This run uses the IHP SG13G2 PDK with a modified .lib file. The gates' delay, capacitance and power values were changed, so the results differ from those of the original IHP SG13G2. The other PDK files (.lef, .gds, wire RC) are unchanged.

--- config.mk ---
export PLATFORM = ihp-sg13g2
export DESIGN_NAME = tff_down_counter
export DESIGN_NICKNAME = d
export VERILOG_FILES = /design/src/rtl/tff_down_counter_pkg.sv /design/src/rtl/tff_down_stage.sv /design/src/rtl/tff_down_counter.sv
export SDC_FILE = /design/constraint.sdc
export NUM_CORES = 1
export LEC_CHECK = 0
export BUFFER_PORTS_ARGS = -buffer_cell sg13g2_buf_2
export CAP_MARGIN = 0
export CORE_AREA = 35 35 98 101
export DETAILED_ROUTE_END_ITERATION = 10
export DIE_AREA = 0 0 133 136
export HOLD_SLACK_MARGIN = 0.02
export LIB_FILES = /design/modified/sg13g2_stdcell_typ_1p20V_25C.lib
export SLEW_MARGIN = 10
export SYNTH_ARGS = -nofsm -noshare
export SYNTH_HDL_FRONTEND = slang
export SYNTH_SLANG_ARGS = --single-unit
--- constraint.sdc ---
create_clock -name clk -period 1.5 [get_ports clk]
set_clock_uncertainty 0.05 [all_clocks]
set_input_delay 0.15 -clock clk [delete_from_list [all_inputs] [get_ports clk]]
set_output_delay 0.15 -clock clk [all_outputs]
set_load 0.01 [all_outputs]
--- src/rtl/tff_down_counter_pkg.sv ---
// Shared types and constants for the T-FF down counter.
package tff_down_counter_pkg;

  localparam int unsigned CNT_WIDTH_DEFAULT = 4;

  typedef enum logic [1:0] {
    IDLE = 2'b00,
    RUN  = 2'b01,
    DONE = 2'b10
  } cnt_state_t;

endpackage

--- src/rtl/tff_down_stage.sv ---
// One bit of the down counter: T flip-flop with synchronous parallel load
// and a ripple borrow chain (borrow passes through only while this bit is zero).
module tff_down_stage
  import tff_down_counter_pkg::*;
(
  input  logic clk,
  input  logic rst,
  input  logic load_en,
  input  logic load_bit,
  input  logic toggle_en,
  input  logic borrow_in,
  output logic borrow_out,
  output logic q
);

  logic q_q;
  logic q_d;

  // Load wins over toggle; toggle only when every lower bit is already zero.
  always_comb begin
    q_d = q_q;
    if (load_en) begin
      q_d = load_bit;
    end else if (toggle_en && borrow_in) begin
      q_d = ~q_q;
    end
  end

  always_ff @(posedge clk or posedge rst) begin
    if (rst) begin
      q_q <= 1'b0;
    end else begin
      q_q <= q_d;
    end
  end

  assign borrow_out = borrow_in & ~q_q;
  assign q          = q_q;

endmodule

--- src/rtl/tff_down_counter.sv ---
// Loadable T-FF ripple-borrow down counter with valid/ready load and done pulse.
// Optional periodic mode: define TFF_DOWN_COUNTER_AUTORELOAD_EN.
module tff_down_counter
  import tff_down_counter_pkg::*;
#(
  parameter int unsigned WIDTH = CNT_WIDTH_DEFAULT
) (
  input  logic             clk,
  input  logic             rst,
  input  logic             load_valid,
  output logic             load_ready,
  input  logic [WIDTH-1:0] load_value,
  input  logic             count_en,
  input  logic             abort,
  output logic [WIDTH-1:0] q,
  output logic             busy,
  output logic             done
);

  cnt_state_t       state_q;
  cnt_state_t       state_d;
  logic             load_en_c;
  logic [WIDTH-1:0] load_bits_c;
  logic             dec_en_c;
  logic             at_one_c;
  logic             q_zero_c;
  logic [WIDTH:0]   borrow;

`ifdef TFF_DOWN_COUNTER_AUTORELOAD_EN
  logic [WIDTH-1:0] reload_q;
  logic [WIDTH-1:0] reload_d;
`endif

  assign at_one_c = (q == WIDTH'(1));
  assign q_zero_c = borrow[WIDTH];

  // Next state, stage load/decrement controls.
  always_comb begin
    state_d     = state_q;
    load_en_c   = 1'b0;
    load_bits_c = load_value;
    dec_en_c    = 1'b0;
`ifdef TFF_DOWN_COUNTER_AUTORELOAD_EN
    reload_d    = reload_q;
`endif
    case (state_q)
      IDLE: begin
        if (load_valid) begin
          load_en_c = 1'b1;
          state_d   = (load_value != '0) ? RUN : DONE;
`ifdef TFF_DOWN_COUNTER_AUTORELOAD_EN
          reload_d  = load_value;
`endif
        end
      end
      RUN: begin
        // Abort beats terminal count; a zero count never decrements (no wrap).
        if (abort) begin
          state_d  = IDLE;
`ifdef TFF_DOWN_COUNTER_AUTORELOAD_EN
          reload_d = '0;
`endif
        end else if (q_zero_c) begin
          state_d = DONE;
        end else if (count_en) begin
          dec_en_c = 1'b1;
          if (at_one_c) begin
            state_d = DONE;
          end
        end
      end
      DONE: begin
        state_d = IDLE;
`ifdef TFF_DOWN_COUNTER_AUTORELOAD_EN
        if (abort) begin
          reload_d = '0;
        end else if (reload_q != '0) begin
          load_en_c   = 1'b1;
          load_bits_c = reload_q;
          state_d     = RUN;
        end
`endif
      end
      default: begin
        state_d = IDLE;
      end
    endcase
  end

  always_ff @(posedge clk or posedge rst) begin
    if (rst) begin
      state_q <= IDLE;
    end else begin
      state_q <= state_d;
    end
  end

`ifdef TFF_DOWN_COUNTER_AUTORELOAD_EN
  always_ff @(posedge clk or posedge rst) begin
    if (rst) begin
      reload_q <= '0;
    end else begin
      reload_q <= reload_d;
    end
  end
`endif

  assign borrow[0] = 1'b1;

  for (genvar i = 0; i < WIDTH; i++) begin : g_stage
    tff_down_stage u_stage (
      .clk        (clk),
      .rst        (rst),
      .load_en    (load_en_c),
      .load_bit   (load_bits_c[i]),
      .toggle_en  (dec_en_c),
      .borrow_in  (borrow[i]),
      .borrow_out (borrow[i+1]),
      .q          (q[i])
    );
  end

  assign load_ready = (state_q == IDLE) && !rst;
  assign busy       = (state_q == RUN);
  assign done       = (state_q == DONE);

endmodule

--- ihp-sg13g2_excerpts/config.mk ---
# Some lines of ihp-sg13g2/config.mk
# A value set with ?= is a default, which the design's own settings replace.
export DONT_USE_CELLS += \
sg13g2_lgcp_1 \
sg13g2_sighold \
sg13g2_slgcp_1 \
sg13g2_dfrbp_2
export CORE_MARGIN ?= 17.5
export PLACE_DENSITY ?= 0.65
export MIN_ROUTING_LAYER    ?= Metal2
export MAX_ROUTING_LAYER    ?= Metal5
--- ihp-sg13g2_excerpts/tech.lef ---
# Some lines of ihp-sg13g2/lef/sg13g2_tech.lef
LAYER Metal2
  TYPE ROUTING ;
  DIRECTION VERTICAL ;
  PITCH 0.48 ;
  WIDTH 0.20 ;
END Metal2
LAYER Metal3
  TYPE ROUTING ;
  DIRECTION HORIZONTAL ;
  PITCH 0.42 ;
  WIDTH 0.20 ;
END Metal3
LAYER Metal4
  TYPE ROUTING ;
  DIRECTION VERTICAL ;
  PITCH 0.48 ;
  WIDTH 0.20 ;
END Metal4
LAYER Metal5
  TYPE ROUTING ;
  DIRECTION HORIZONTAL ;
  PITCH 0.42 ;
  WIDTH 0.20 ;
END Metal5
# Some lines of ihp-sg13g2/lef/sg13g2_stdcell.lef
SITE CoreSite
  CLASS CORE ;
  SIZE 0.48 BY 3.78 ;
END CoreSite
--- ihp-sg13g2_excerpts/setRC.tcl ---
# Some lines of ihp-sg13g2/setRC.tcl
# kohm/um and pF/um, for estimates until the routed wires are extracted.
set_layer_rc -layer Metal2 -resistance 2.53519E-03 -capacitance 1.69121E-04
set_layer_rc -layer Metal3 -resistance 1.54329E-03 -capacitance 1.82832E-04
set_layer_rc -layer Metal4 -resistance 6.31424E-04 -capacitance 1.66454E-04
set_layer_rc -layer Metal5 -resistance 6.84051E-04 -capacitance 8.57431E-05
set_wire_rc -signal -resistance 2.07259E-03 -capacitance 1.73072E-04
set_wire_rc -clock -resistance 2.48603E-03 -capacitance 1.44812E-04
--- ihp-sg13g2_excerpts/modified/cells.lib ---
/* modified .lib (not the original values) */
/* Excerpt of the modified library that the flow read. Cells: for some kinds of gate, the type with
   the most total area after synthesis of the first run. Some cells of the worst setup path after
   synthesis of the first run are included. Delay tables are given for some arcs of that path, cut
   to the rows and columns near its slews and loads. Where several tables fit an arc's edges, the
   slowest sets its delay; tables that set no delay on this path are left out. The other tables are
   samples, cut to their first index points. Everything else is left out. */
/* /design/modified/sg13g2_stdcell_typ_1p20V_25C.lib (modified) */
library (sg13g2_stdcell_typ_1p20V_25C) {
  delay_model : table_lookup;
  capacitive_load_unit (1,pf);
  leakage_power_unit : "1pW";
  time_unit : "1ns";
  voltage_unit : "1V";
  nom_voltage : 1.2;
  power_lut_template (POWER_7x7ds1) {
    variable_1 : input_transition_time;
    variable_2 : total_output_net_capacitance;
  }
  lu_table_template (TIMING_DELAY_7x7ds1) {
    variable_1 : input_net_transition;
    variable_2 : total_output_net_capacitance;
  }
  power_lut_template (passive_POWER_7x1ds1) {
    variable_1 : input_transition_time;
  }
  cell (sg13g2_a21oi_1) {
    area : 9.072;
    cell_leakage_power : 140.807;
    pin (Y) {
      direction : "output";
      function : "!((A1*A2)+B1)";
      max_capacitance : 0.3;
      timing () {
        related_pin : "A1";
        timing_sense : negative_unate;
        timing_type : combinational;
        cell_rise (TIMING_DELAY_7x7ds1) {
          index_1 ("0.0186, 0.0966");
          index_2 ("0.001, 0.0234");
          values ( \
            "0.0881912, 0.335962", \
            "0.136578, 0.396985" \
          );
        }
      }
    }
    pin (A1) {
      direction : "input";
      capacitance : 0.002381;
    }
    pin (A2) {
      direction : "input";
      capacitance : 0.0024091;
    }
    pin (B1) {
      direction : "input";
      capacitance : 0.00227385;
    }
  }
  cell (sg13g2_buf_1) {
    area : 7.2576;
    cell_leakage_power : 129.071;
    pin (X) {
      direction : "output";
      function : "A";
      max_capacitance : 0.3;
      timing () {
        related_pin : "A";
        timing_sense : positive_unate;
        timing_type : combinational;
        cell_rise (TIMING_DELAY_7x7ds1) {
          index_1 ("0.0186, 0.0966");
          index_2 ("0.001, 0.0234, 0.039");
          values ( \
            "0.0616291, 0.142991, 0.197025", \
            "0.102888, 0.185043, 0.239165" \
          );
        }
      }
    }
    pin (A) {
      direction : "input";
      capacitance : 0.00224076;
    }
  }
  cell (sg13g2_dfrbpq_1) {
    area : 48.9888;
    cell_leakage_power : 372.677;
    pin (Q) {
      direction : "output";
      function : "IQ";
      max_capacitance : 0.3;
      timing () {
        related_pin : "CLK";
        timing_sense : non_unate;
        timing_type : rising_edge;
        cell_fall (TIMING_DELAY_7x7ds1) {
          index_1 ("0.0186, 0.0966, 0.174");
          index_2 ("0.001, 0.0234, 0.039");
          values ( \
            "0.242227, 0.328315, 0.382658", \
            "0.301274, 0.387559, 0.442117", \
            "0.340968, 0.427208, 0.481706" \
          );
        }
      }
    }
    pin (CLK) {
      direction : "input";
      capacitance : 0.00329592;
      internal_power () {
        rise_power (passive_POWER_7x1ds1) {
          index_1 ("0.0186, 0.0966, 0.174");
          values ( \
            "0.0115991, 0.0111935, 0.0112212" \
          );
        }
      }
    }
    pin (D) {
      direction : "input";
      capacitance : 0.00168935;
    }
    pin (RESET_B) {
      direction : "input";
      capacitance : 0.00605313;
    }
    ff (IQ,IQN) {
      clear : "RESET_B'";
      clocked_on : "CLK";
      next_state : "D";
    }
  }
  cell (sg13g2_inv_1) {
    area : 5.4432;
    cell_leakage_power : 47.8824;
    pin (Y) {
      direction : "output";
      function : "!(A)";
      max_capacitance : 0.3;
      timing () {
        related_pin : "A";
        timing_sense : negative_unate;
        timing_type : combinational;
        cell_rise (TIMING_DELAY_7x7ds1) {
          index_1 ("0.0186, 0.0966");
          index_2 ("0.001, 0.0234, 0.039");
          values ( \
            "0.038456, 0.158757, 0.239616", \
            "0.0744885, 0.238199, 0.32228" \
          );
        }
      }
    }
    pin (A) {
      direction : "input";
      capacitance : 0.00229396;
    }
  }
  cell (sg13g2_mux2_1) {
    area : 18.144;
    cell_leakage_power : 177.364;
    pin (X) {
      direction : "output";
      function : "(!S*A0)+(S*A1)";
      max_capacitance : 0.3;
      timing () {
        related_pin : "A1";
        timing_sense : positive_unate;
        timing_type : combinational;
        cell_fall (TIMING_DELAY_7x7ds1) {
          index_1 ("0.0186, 0.0966, 0.174");
          index_2 ("0.001, 0.0234");
          values ( \
            "0.129001, 0.228451", \
            "0.171138, 0.271901", \
            "0.20309, 0.306679" \
          );
        }
      }
      timing () {
        related_pin : "S";
        timing_sense : negative_unate;
        timing_type : combinational;
        when : "(A0 * !A1)";
        cell_fall (TIMING_DELAY_7x7ds1) {
          index_1 ("0.174, 0.3294, 0.6408");
          index_2 ("0.001, 0.0234");
          values ( \
            "0.257044, 0.344673", \
            "0.29763, 0.385385", \
            "0.356995, 0.444781" \
          );
        }
      }
      internal_power () {
        related_pin : "S";
        rise_power (POWER_7x7ds1) {
          index_1 ("0.0186, 0.0966, 0.174");
          index_2 ("0.001, 0.0234");
          values ( \
            "0.00962138, 0.0100248", \
            "0.00952456, 0.00990753", \
            "0.00949148, 0.00979941" \
          );
        }
      }
    }
    pin (A0) {
      direction : "input";
      capacitance : 0.00261372;
    }
    pin (A1) {
      direction : "input";
      capacitance : 0.00271153;
    }
    pin (S) {
      direction : "input";
      capacitance : 0.00474729;
    }
  }
  cell (sg13g2_nand2b_2) {
    area : 14.5152;
    cell_leakage_power : 158.027;
    pin (Y) {
      direction : "output";
      function : "!(!A_N*B)";
      max_capacitance : 0.6;
      timing () {
        related_pin : "A_N";
        timing_sense : positive_unate;
        timing_type : combinational;
        cell_fall (TIMING_DELAY_7x7ds1) {
          index_1 ("0.0186, 0.0966, 0.174");
          index_2 ("0.001, 0.0468, 0.078");
          values ( \
            "0.11453, 0.255997, 0.346765", \
            "0.166446, 0.308218, 0.399103", \
            "0.202013, 0.34553, 0.436447" \
          );
        }
      }
    }
    pin (A_N) {
      direction : "input";
      capacitance : 0.00261762;
    }
    pin (B) {
      direction : "input";
      capacitance : 0.00668264;
    }
  }
  cell (sg13g2_nor4_1) {
    area : 10.8864;
    pin (Y) {
      direction : "output";
      function : "!(A+B+C+D)";
      max_capacitance : 0.3;
      timing () {
        related_pin : "C";
        timing_sense : negative_unate;
        timing_type : combinational;
        cell_rise (TIMING_DELAY_7x7ds1) {
          index_1 ("0.0966, 0.174");
          index_2 ("0.001, 0.0234");
          values ( \
            "0.175055, 0.562157", \
            "0.199508, 0.59741" \
          );
        }
      }
    }
    pin (A) {
      direction : "input";
      capacitance : 0.00235953;
    }
    pin (B) {
      direction : "input";
      capacitance : 0.00237237;
    }
    pin (C) {
      direction : "input";
      capacitance : 0.00234814;
    }
    pin (D) {
      direction : "input";
      capacitance : 0.00223775;
    }
  }
  cell (sg13g2_nor4_2) {
    area : 21.7728;
    cell_leakage_power : 209.512;
    pin (Y) {
      direction : "output";
      function : "!(A+B+C+D)";
      max_capacitance : 0.6;
      internal_power () {
        related_pin : "D";
        rise_power (POWER_7x7ds1) {
          index_1 ("0.0186, 0.0966, 0.174");
          index_2 ("0.001, 0.0468, 0.078");
          values ( \
            "0.00777903, 0.00845773, 0.00844122", \
            "0.00744141, 0.00795155, 0.00803557", \
            "0.00772264, 0.00780415, 0.00787917" \
          );
        }
      }
    }
    pin (A) {
      direction : "input";
      capacitance : 0.00454952;
    }
    pin (B) {
      direction : "input";
      capacitance : 0.00451656;
    }
    pin (C) {
      direction : "input";
      capacitance : 0.00448093;
    }
    pin (D) {
      direction : "input";
      capacitance : 0.00437184;
    }
  }
  cell (sg13g2_o21ai_1) {
    area : 9.072;
    cell_leakage_power : 131.706;
    pin (Y) {
      direction : "output";
      function : "!((A1+A2)*B1)";
      max_capacitance : 0.3;
      timing () {
        related_pin : "A1";
        timing_sense : negative_unate;
        timing_type : combinational;
        cell_rise (TIMING_DELAY_7x7ds1) {
          index_1 ("0.0186, 0.0966");
          index_2 ("0.001, 0.0234, 0.039");
          values ( \
            "0.120315, 0.402529, 0.595771", \
            "0.171627, 0.460858, 0.65461" \
          );
        }
      }
    }
    pin (A1) {
      direction : "input";
      capacitance : 0.00300068;
    }
    pin (A2) {
      direction : "input";
      capacitance : 0.00297313;
    }
    pin (B1) {
      direction : "input";
      capacitance : 0.00285657;
    }
  }
  cell (sg13g2_or3_1) {
    area : 12.7008;
    cell_leakage_power : 125.581;
    pin (X) {
      direction : "output";
      function : "(A+B+C)";
      max_capacitance : 0.3;
      timing () {
        related_pin : "A";
        timing_sense : positive_unate;
        timing_type : combinational;
        cell_rise (TIMING_DELAY_7x7ds1) {
          index_1 ("0.0186, 0.0966");
          index_2 ("0.001, 0.0234");
          values ( \
            "0.12072, 0.247208", \
            "0.197177, 0.324402" \
          );
        }
      }
    }
    pin (A) {
      direction : "input";
      capacitance : 0.002698;
    }
    pin (B) {
      direction : "input";
      capacitance : 0.00262874;
    }
    pin (C) {
      direction : "input";
      capacitance : 0.0024992;
    }
  }
}
# results with the modified .lib
Cells and area after synthesis of the first run, for the excerpt's cell types

Cells by type:

| cell type                    | count | area of all instances (µm²) |
|---|---|---|
| dfrbpq_1                     | 6     | 293.9 |
| mux2_1                       | 4     | 72.6 |
| nor4_2                       | 2     | 43.5 |
| buf_1                        | 4     | 29.0 |
| nand2b_2                     | 2     | 29.0 |
| a21oi_1                      | 3     | 27.2 |
| nor4_1                       | 2     | 21.8 |
| o21ai_1                      | 2     | 18.1 |
| inv_1                        | 3     | 16.3 |
| or3_1                        | 1     | 12.7 |
| types not in the excerpt (9) | 15    | 132.5 |
| all cells                    | 44    | 696.7 |

Worst setup path after synthesis of the first run, arc by arc

OpenSTA, ideal clock, no wires.

Path type: reg-to-reg
Launch clock arrival: 0.0000 ns

Arcs:

| cell type | timing arc | edges      | slew at the input (ns) | fanout | output load (pF) | cell delay (ns) | output arrival (ns) |
|---|---|---|---|---|---|---|---|
| dfrbpq_1  | CLK->Q     | rise->fall | 0.0000                 | 5      | 0.0112           | 0.2674          | 0.2674 |
| nand2b_2  | A_N->Y     | fall->fall | 0.0687                 | 5      | 0.0143           | 0.1890          | 0.4563 |
| nor4_1    | C->Y       | fall->rise | 0.1007                 | 1      | 0.0048           | 0.2420          | 0.6983 |
| mux2_1    | S->X       | rise->fall | 0.2126                 | 1      | 0.0027           | 0.2737          | 0.9719 |
| mux2_1    | A1->X      | fall->fall | 0.0472                 | 1      | 0.0017           | 0.1476          | 1.1196 |

Arrival time: 1.1196 ns
Data required time: 1.2522 ns
Slack: 0.1327 ns

# results with the modified .lib
==> out/metrics.cfg, run 1 <==
[synth]
synth_comb_area_leader=simple AND/OR/NAND/NOR gates
yosys.area.top_type=dfrbpq_1
syn_area_um2=696.7
synth-xor-area-share=0
synth_compound_area_frac=0.06510
synth_mux_area_frac=0.1042
yosysUniqueCellTypes=19
synth-simple-area-share=0.3438
ys_seq_area_frac=0.4219
yosys-top-cells-count=dfrbpq_1, buf_1, mux2_1
syn_area_per_cell_um2=15.83
synth_top_area_frac=0.4219
synthesis.nets=53
syn_inst=44
yosysMostFrequentCell=dfrbpq_1
synthTopCellsByArea=dfrbpq_1, mux2_1, nor4_2, buf_1, nand2b_2
ys_warn_count=1
ys.flop_type=dfrbpq_1
ys_ff_latch=6

[clock_network]
clk-insertion-delay-late_ps=180
cts.sink_count=6
cts.path.max_buffers=2
cts_tree=done
clk_pin_slew_worst_paths_ps=50
cts_htree_levels=1
cts_buffers=3
hold_buffers=0
root_buffer=buf_2

[pwr]
irDropWorstVdd_mv=2.540
p_int_mw=0.5408
clkPwrFrac=0.121
swShare=0.2798
p_per_area_nw_per_um2=834.6
p_comb_frac=0.399
p_switching_mw=0.2102
sequentialPowerShare=0.480
power_mw=0.7511
leakagePower_nw=132.9

[worst_setup_path]
worstSetupPathType=reg -> reg
max_stage_delay_ps=330
worstPathArrival_ps=1340
cp_num_buf_inv=0
critPathLaunchType=flop
path_max_fanout=5
critical-path-top-delay-family=simple AND/OR/NAND/NOR gates
critical_path_required_ps=1450
crit_chain=nand2b_2 > or3_1 > mux2_1 > mux2_1
cp_slowest_cell=or3_1
end_kind=flop
crit_path_frequent_cell=mux2_1

[sta]
setup_violations=0
setup_slack_ps=111.6
drv_slew=0
drv_fanout=0
fmax_mhz=720.2
fin_crit_ps=1388
relSlewSlack=0.8468
finalHoldViolCount=0
worst_slew_pin_slew_ps=384.1
finalCritPeriodShare=0.9256

[layout]
num_antenna_cells=0
nets=76
drive_above_1_share=0.3846
multi_input_area_um2=373.8
fillers=277
synthToLayoutAreaGrowth_pct=29.17
layout.area.seq_um2=295.7

[placement]
gp_congestion=0.4775
port_buffers=15
place_ws_ps=-2.168
dp_hpwl_um=1562

[grt]
grt_first_pass_wirelength_um=2620
grt_overflow=0
track_usage=0.01422
grt_max_degree=8
antenna_found_initial=0
grt_pass1_vias=398

[status]
status=completed

[routing]
vias=363
via_per_inst=5.585
drt-wirelength-per-cell_um=28.00
drt.antenna.violating_nets=0
wirelength_um=1820
first_pass_iters=3
drtIter0Drc=6
drcViolationCount=0

[floorplan]
nWellTaps=0
die_x_um=133
rows=16
core_area_um2=3803
die-area_um2=18090
io_pins=16
chipHeight_um=136
floorplan.initialDensity=0.1832

[job]
maxCapViolations=0

[hold_path]
hp-class=in -> reg

==> routing by layer <==
metal	up-vias	GRT usage	wire, µm
Metal4	0	0	0
Metal3	0	0.02814	992
Metal2	162	0.02865	828
Metal5	-	0	0
Metal1	201	-	-
==> worst register-to-register path: stages (launching register included) <==
cell,delay (ps)
dfrbpq_1,300
nand2b_2,200
or3_1,330
mux2_1,170
mux2_1,160
==> cell families (layout without fill, tap and decap cells) <==
family                 count (synthesis)  count (layout)
DFF                                    6               6
buffers and inverters                  7              28
AOI/OAI and AO/OA                      5               5
muxes                                  4               4
and+or+nand+nor                       22              22
==> power by group through the flow <==
stage	combinational, mW	clock, mW	sequential, mW
6_report	0.300	0.0909	0.361
4_1_cts	0.302	0.0931	0.357
3_5_place_dp	0.298	0	0.359
5_1_grt	0.335	0.0986	0.367
2_1_floorplan	0.169	0	0.364
3_3_place_gp	0.294	0	0.358
==> worst paths after layout <==
kind | startpoint | endpoint | cells past startpoint | slack, ps
setup / recovery | state_q[1] | g_stage[1].u_stage.q | 4 | 110
hold / removal | load_value[3] | g_stage[3].u_stage.q | 3 | 180
setup reg to reg | state_q[1] | g_stage[1].u_stage.q | 4 | 110
hold reg to reg | state_q[1] | state_q[1] | 2 | 520
max in group asynchronous | rst | g_stage[3].u_stage.q | 2 | 780
min in group asynchronous | rst | state_q[0] | 2 | 580
==> state kept, by name (all words and copies together), names as in the netlist <==
| register | cells |
|---|---|
| state_q | 2 |
| g_stage.u_stage.q | 4 |
==> final cells by class <==
class | instances | share of cell area
multi-input cells | 31 | 0.4153
inverters | 3 | 0.01815
repair buffers | 22 | 0.2077
flip-flops and latches | 6 | 0.3286
clock buffers | 3 | 0.03024
==> placed cells by master, fill, tap and decap left out <==
master,n
nand2b_1,1
nor2b_1,2
nor4_1,1
buf_2,18
nand3b_1,1
inv_1,3
nand3_1,2
or3_1,1
nor3_1,2
a21oi_2,1
a21oi_1,2
nand2b_2,2
nor4_2,3
mux2_1,4
dfrbpq_1,5
nand2_1,3
or2_1,1
buf_1,7
nand4_1,1
nor2_1,2
dfrbpq_2,1
o21ai_1,2
==> metrics by stage <==
| step | instance area [µm²] | instances | setup TNS, ps | util | hold WS, ps |
|---|---|---|---|---|---|
| 2_1_floorplan | 696.7 | 44 | 0 | - | 272.5 |
| 3_3_place_gp | 847.3 | 61 | 0 | 0.2228 | 389.7 |
| 3_5_place_dp | 847.3 | 61 | -2.168 | 0.2228 | 384.3 |
| 4_1_cts | 885.4 | 64 | 0 | 0.2328 | 176.6 |
| 5_1_grt | 899.9 | 65 | -17.20 | 0.2366 | 184.5 |
| 6_report | 899.9 | 65 | 0 | 0.2366 | 184.7 |
==> repair_timing <==
| action | 4_1_cts | 5_1_grt |
|---|---|---|
| pin swaps | 0 | 1 |
| resized for setup | 1 | 2 |
| setup endpoints to repair | 1 | 4 |
| setup buffers | 0 | 1 |
Power figures use the tool's default switching activity.
==> run 2, diff against run 1 <==
--- a/config.mk
+++ b/config.mk
@@ -8,6 +8,7 @@
 export BUFFER_PORTS_ARGS = -buffer_cell sg13g2_buf_2
 export CAP_MARGIN = 0
 export CORE_AREA = 35 35 98 101
+export CTS_BUF_LIST = sg13g2_buf_4 sg13g2_buf_8
 export DETAILED_ROUTE_END_ITERATION = 10
 export DIE_AREA = 0 0 133 136
 export HOLD_SLACK_MARGIN = 0.02
@@ -15,4 +16,5 @@
 export SLEW_MARGIN = 10
 export SYNTH_ARGS = -nofsm -noshare
 export SYNTH_HDL_FRONTEND = slang
+export SYNTH_HIERARCHICAL = 1
 export SYNTH_SLANG_ARGS = --single-unit
# results with the modified .lib
==> run 2 against run 1 <==
Against the previous run:
- the run now ends with negative setup slack unresolved
- sequential share of layout area is 4.6 points lower
- critical path depth is 5 higher
- die area stayed put
- clock power is 57% higher
- wire length is 6.2% higher
- register-to-register slack worse by 510 ps
- via count is 9.9% higher
- hold slack worse by 28 ps
- combinational power is 21% higher
- cell count is 32% higher
- synthesized cell count is 18% higher
==> out/metrics.cfg, run 2 <==
[grt]
grt_max_degree=9
antenna_found_initial=0
grt_pass1_vias=439
grt_overflow=0
track_usage=0.01583
grt_first_pass_wirelength_um=2858

[pwr]
p_switching_mw=0.2251
clkPwrFrac=0.169
p_comb_frac=0.426
leakagePower_nw=128.3
irDropWorstVdd_mv=3.874
power_mw=0.8493
sequentialPowerShare=0.405
p_per_area_nw_per_um2=811.2
swShare=0.2651
p_int_mw=0.6240

[placement]
dp.cells=81
port_buffers=15
gp_congestion=0.5059
place_area_um2=987.0
dp_hpwl_um=1676

[synth]
ys.flop_type=dfrbpq_1
yosysUniqueCellTypes=18
ys_warn_count=7
yosys-top-cells-count=nor2b_1, dfrbpq_1, inv_1
synth_top_area_frac=0.4020
syn_area_per_cell_um2=14.06
ys_ff_latch=6
synthTopCellsByArea=dfrbpq_1, nor2b_1, xor2_1, o21ai_1, nand2_2
syn_area_um2=731.2
syn_inst=52
yosysMostFrequentCell=nor2b_1
ys_seq_area_frac=0.4020
yosys.area.top_type=dfrbpq_1

[sta]
fin_crit_ps=1900
worst_slew_pin_slew_ps=353.0
setup_violations=6
drv_fanout=0
finalHoldViolCount=0
drv_slew=0
fmax_mhz=526.4
relSlewSlack=0.8592
setup_slack_ps=-399.7
fin_tns_setup_ps=-1643
finalCritPeriodShare=1.266
rsz0062_at_grt=true

[hold_path]
hp-class=in -> reg
hold_path_depth=3
min-delay-start=load_value[1]
worst_hold_path.endpoint=g_stage[1].u_stage/q

[routing]
drcViolationCount=0
wirelength_um=1933
first_pass_iters=3
via_per_inst=4.640
drt.antenna.violating_nets=0
routed-wl-metal3_um=983
drt-wirelength-per-cell_um=22.48
route.metal4.wl_um=9
drtIter0Drc=5
wl_metal2_um=940
vias=399

[worst_setup_path]
end_kind=flop
critical_path_required_ps=1420
reg2reg_slack_ps=-400
worstPathArrival_ps=1820
worst-r2r-cell-count=9
worstSetupPathType=reg -> reg
rr_endpoint=g_stage[3].u_stage/q
path_max_fanout=4
r2r-start=g_stage[0].u_stage/q
critPathLaunchType=flop

[floorplan]
die-area_um2=18090
die_x_um=133
io_pins=16
rows=16
chipHeight_um=136
nWellTaps=0
core_area_um2=3803
floorplan.initialDensity=0.1923

[layout]
postLayoutCellArea_um2=1047
nets=96
drive_above_1_share=0.3605
num_antenna_cells=0
stdcell_count=86
largest_reg_flops=4
synthToLayoutAreaGrowth_pct=43.18
layout_common_cells=buf_2, buf_1, inv_1
layout_commonest_cell=buf_2

[clock_network]
cts_tree=done
clk_pin_slew_worst_paths_ps=40
cts.path.max_buffers=2
clk-insertion-delay-late_ps=210
cts.sink_count=6
root_buffer=buf_4
cts_buffers=3
hold_buffers=0
cts_htree_levels=1

[status]
status=complete, but fails checks
violations=negative setup slack

[job]
maxCapViolations=0

## run 2: cell count changes in the layout (fill, tap and decap cells not counted), moves of 3 or more
cell	before	now
buf_1	7	13
inv_1	3	7
mux2_1	4	0
nand2_2	0	4
nor2b_2	0	4
xor2_1	0	4
buf_4	0	3
nor2b_1	2	5
nor4_2	3	0
o21ai_1	2	5
## run 2: cell families after synthesis
group / Yosys count / share of synthesized area
and+or+nand+nor: 28 / 0.3673
AOI/OAI and AO/OA: 7 / 0.09673
DFF: 6 / 0.4020
buffers and inverters: 6 / 0.04467
xor gates and xnor gates: 4 / 0.07941
other: 1 / 0.009926
## run 2: layout make-up
cell class / count / area [µm²]
inverters: 6 / 32.66
repair buffers: 29 / 239.5
flip-flops and latches: 6 / 295.7
clock buffers: 3 / 43.55
clock inverters: 1 / 5.443
multi-input cells: 39 / 415.5
tie cells: 2 / 14.52
fillers: 277 / 2756
## run 2: power groups by stage
stage	Combinational (mW)	Clock [mW]	Sequential, mW
finish	0.362	0.143	0.344
global route	0.397	0.155	0.349
CTS	0.369	0.148	0.345
detailed placement	0.361	0	0.347
global placement	0.356	0	0.347
floorplan	0.153	0	0.378
## run 2: layer usage
metal   global-route usage  share of wire  up-vias
Metal3             0.03029           0.51        2
Metal4                   0         0.0047        0
Metal5                   0              0        -
Metal2             0.03322           0.49      160
Metal1                   -              -      237
## run 2: through the flow
| stage | hold slack, ps | setup slack, ps | util |
|---|---|---|---|
| 6_report | 156.8 | -399.7 | 0.2753 |
| 5_1_grt | 165.8 | -517.5 | 0.2753 |
| 4_1_cts | 148.0 | -404.6 | 0.2753 |
| 3_5_place_dp | 378.3 | -381.8 | 0.2595 |
| 3_3_place_gp | 378.7 | -324.6 | 0.2595 |
| 2_1_floorplan | 273.4 | -407.7 | - |
## run 2: worst max path at each step
| stage | start | slack [ps] | to | depth (start not counted) |
|---|---|---|---|---|
| 4_1_cts | g_stage[0].u_stage/q | -400 | g_stage[3].u_stage/q | 9 |
| 2_1_floorplan | g_stage[0].u_stage/q | -410 | g_stage[1].u_stage/q | 9 |
| 6_report | g_stage[0].u_stage/q | -400 | g_stage[3].u_stage/q | 9 |
| 3_5_place_dp | g_stage[0].u_stage/q | -380 | g_stage[3].u_stage/q | 9 |
| 3_3_place_gp | g_stage[0].u_stage/q | -320 | g_stage[3].u_stage/q | 9 |
| 5_1_grt | g_stage[0].u_stage/q | -520 | g_stage[0].u_stage/q | 9 |
## run 2: worst max-delay path: stages, from the launching register on
cell and delay [ps]:
dfrbpq_2 300, nor2b_2 50, nor2b_2 120, nor2b_2 130
nor2b_2 130, or3_1 270, nor2_2 220, nand2_2 110
xor2_1 120, o21ai_1 170
## run 2: what timing repair did
| action | CTS | global route |
|---|---|---|
| gates resized for setup | 1 | 0 |
| endpoints found under the hold margin | 0 | 0 |
| endpoints found under the setup margin | 6 | 6 |
| pin swaps | 5 | 2 |
| setup buffers | 1 | 0 |
==> run 3, diff against run 2 <==
==> constraint.sdc (replaced) <==
create_clock -name clk -period 1.5 [get_ports clk]
set_clock_uncertainty 0.05 [all_clocks]
set_input_delay 0.3 -clock clk [delete_from_list [all_inputs] [get_ports clk]]
set_output_delay 0.3 -clock clk [all_outputs]
set_load 0.01 [all_outputs]
# results with the modified .lib
==> run 3 against run 2 <==
Against the previous run:
- the flow still finishes with violations (negative setup slack)
- design area is 2.6% higher
- clock power hardly changed
- hold slack better by 160 ps
- largest cell class unchanged
==> out/metrics.cfg, run 3 (synthesized netlist as in run 2, its figures left out) <==
[grt]
track_usage=0.01544
grt_first_pass_wirelength_um=2822
grt_overflow=0
grt_pass1_vias=431
grt_max_degree=9
antenna_found_initial=0

[placement]
dp.cells=84
dp_hpwl_um=1694
port_buffers=15
place_ws_ps=-385.1
gp_congestion=0.5055

[worst_setup_path]
crit_path_frequent_cell=nor2b_2
r2r-start=g_stage[0].u_stage/q
worstPathArrival_ps=1830
worstSetupPathType=reg -> reg
reg2reg_slack_ps=-410
end_kind=flop
path_max_fanout=4
critical-path-top-delay-family=simple AND/OR/NAND/NOR gates
crit_chain=nor2b_2 > nor2b_2 > nor2b_2 > nor2b_2 > or3_1 > nor2_2 > nand2_2 > xor2_1 > o21ai_1
cp-startpoint=g_stage[0].u_stage/q
worst-r2r-cell-count=9
rr_endpoint=g_stage[3].u_stage/q
critPathLaunchType=flop
cp_slowest_cell=dfrbpq_2
max_stage_delay_ps=300
cp_num_buf_inv=0
critical_path_required_ps=1420

[routing]
drcViolationCount=0
drt.antenna.violating_nets=0
drt-wirelength-per-cell_um=21.86
via_per_inst=4.433
vias=399
drtIter0Drc=2
first_pass_iters=3
wirelength_um=1967

[layout]
fillers=277
num_antenna_cells=0
layout_commonest_cell=buf_1
stdcell_count=90
layout_common_cells=buf_1, buf_2, inv_1
nets=100
largest_reg_flops=4
drive_above_1_share=0.3333
synthToLayoutAreaGrowth_pct=46.90

[sta]
finalCritPeriodShare=1.273
setup_violations=6
setup_slack_ps=-408.9
fin_crit_ps=1909
fmax_mhz=523.9
finalHoldViolCount=0
rsz0062_at_grt=true
relSlewSlack=0.9190
drv_slew=0
fin_tns_setup_ps=-1640
worst_slew_pin_slew_ps=203.2
drv_fanout=0

[pwr]
leakagePower_nw=127.3
clkPwrFrac=0.168
power_mw=0.8531
swShare=0.2664
p_per_area_nw_per_um2=794.2
p_comb_frac=0.427
sequentialPowerShare=0.405
p_switching_mw=0.2273
irDropWorstVdd_mv=3.142
p_int_mw=0.6257

[hold_path]
hold_path_depth=3
hp-class=in -> reg
min-delay-start=load_value[1]
worst_hold_path.endpoint=g_stage[1].u_stage/q

[clock_network]
cts_buffers=3
clk-insertion-delay-late_ps=200
root_buffer=buf_4
cts.sink_count=6
clk_pin_slew_worst_paths_ps=40
cts.path.max_buffers=2
cts_htree_levels=1
cts_tree=done

[floorplan]
io_pins=16
rows=16
core_area_um2=3803
die-area_um2=18090
chipHeight_um=136
nWellTaps=0
die_x_um=133
floorplan.initialDensity=0.1923

[status]
status=complete, but fails checks
violations=negative setup slack

[job]
maxCapViolations=0

[run 3: changes by cell type in the layout (fill, tap and decap cells not counted)]
cell   change
buf_2      -1
buf_1      +5
[run 3: final cells by class]
class | count | area [µm²] | area share
Tie cell | 2 | 14.52 | 0.01351
Timing Repair Buffer | 33 | 266.7 | 0.2483
Clock buffer | 3 | 43.55 | 0.04054
Multi-Input combinational cell | 39 | 415.5 | 0.3868
Inverter | 6 | 32.66 | 0.03041
Clock inverter | 1 | 5.443 | 0.005068
Sequential cell | 6 | 295.7 | 0.2753
[run 3: metrics by stage]
step | util | instance area, µm² | hold WS [ps]
2_1_floorplan | - | 754.8 | 423.4
3_3_place_gp | 0.2648 | 1007 | 527.4
3_5_place_dp | 0.2648 | 1007 | 530.9
4_1_cts | 0.2805 | 1067 | 310.3
5_1_grt | 0.2824 | 1074 | 322.1
6_report | 0.2824 | 1074 | 312.7
[run 3: how the worst max path moves through the flow]
stage	to	cells after the start
6_report	g_stage[3].u_stage/q	9
5_1_grt	g_stage[3].u_stage/q	9
4_1_cts	g_stage[3].u_stage/q	9
3_5_place_dp	g_stage[3].u_stage/q	9
3_3_place_gp	g_stage[0].u_stage/q	9
2_1_floorplan	g_stage[1].u_stage/q	9
[run 3: per-layer routing]
metal / global-route usage / vias to the layer above / wire length [µm]
Metal5: 0 / - / 0
Metal4: 0 / 0 / 0
Metal3: 0.03088 / 0 / 980
Metal2: 0.03068 / 153 / 986
Metal1: - / 246 / -
[run 3: power by group through the flow]
stage          combinational, mW  sequential (mW)  clock, mW
6_report                   0.364            0.346      0.144
3_3_place_gp               0.355            0.346          0
4_1_cts                    0.368            0.346      0.148
2_1_floorplan              0.153            0.378          0
3_5_place_dp               0.360            0.348          0
5_1_grt                    0.399            0.350      0.156
[run 3: what timing repair did]
action,CTS,global route
hold buffers,0,0
endpoints found under the setup margin,6,6
pin swaps,4,1
resized for setup,1,0
setup buffers,2,2
[run 3: worst min-delay path: stages]
cell and delay (ps):
buf_2 80, nand2_1 50, o21ai_1 70
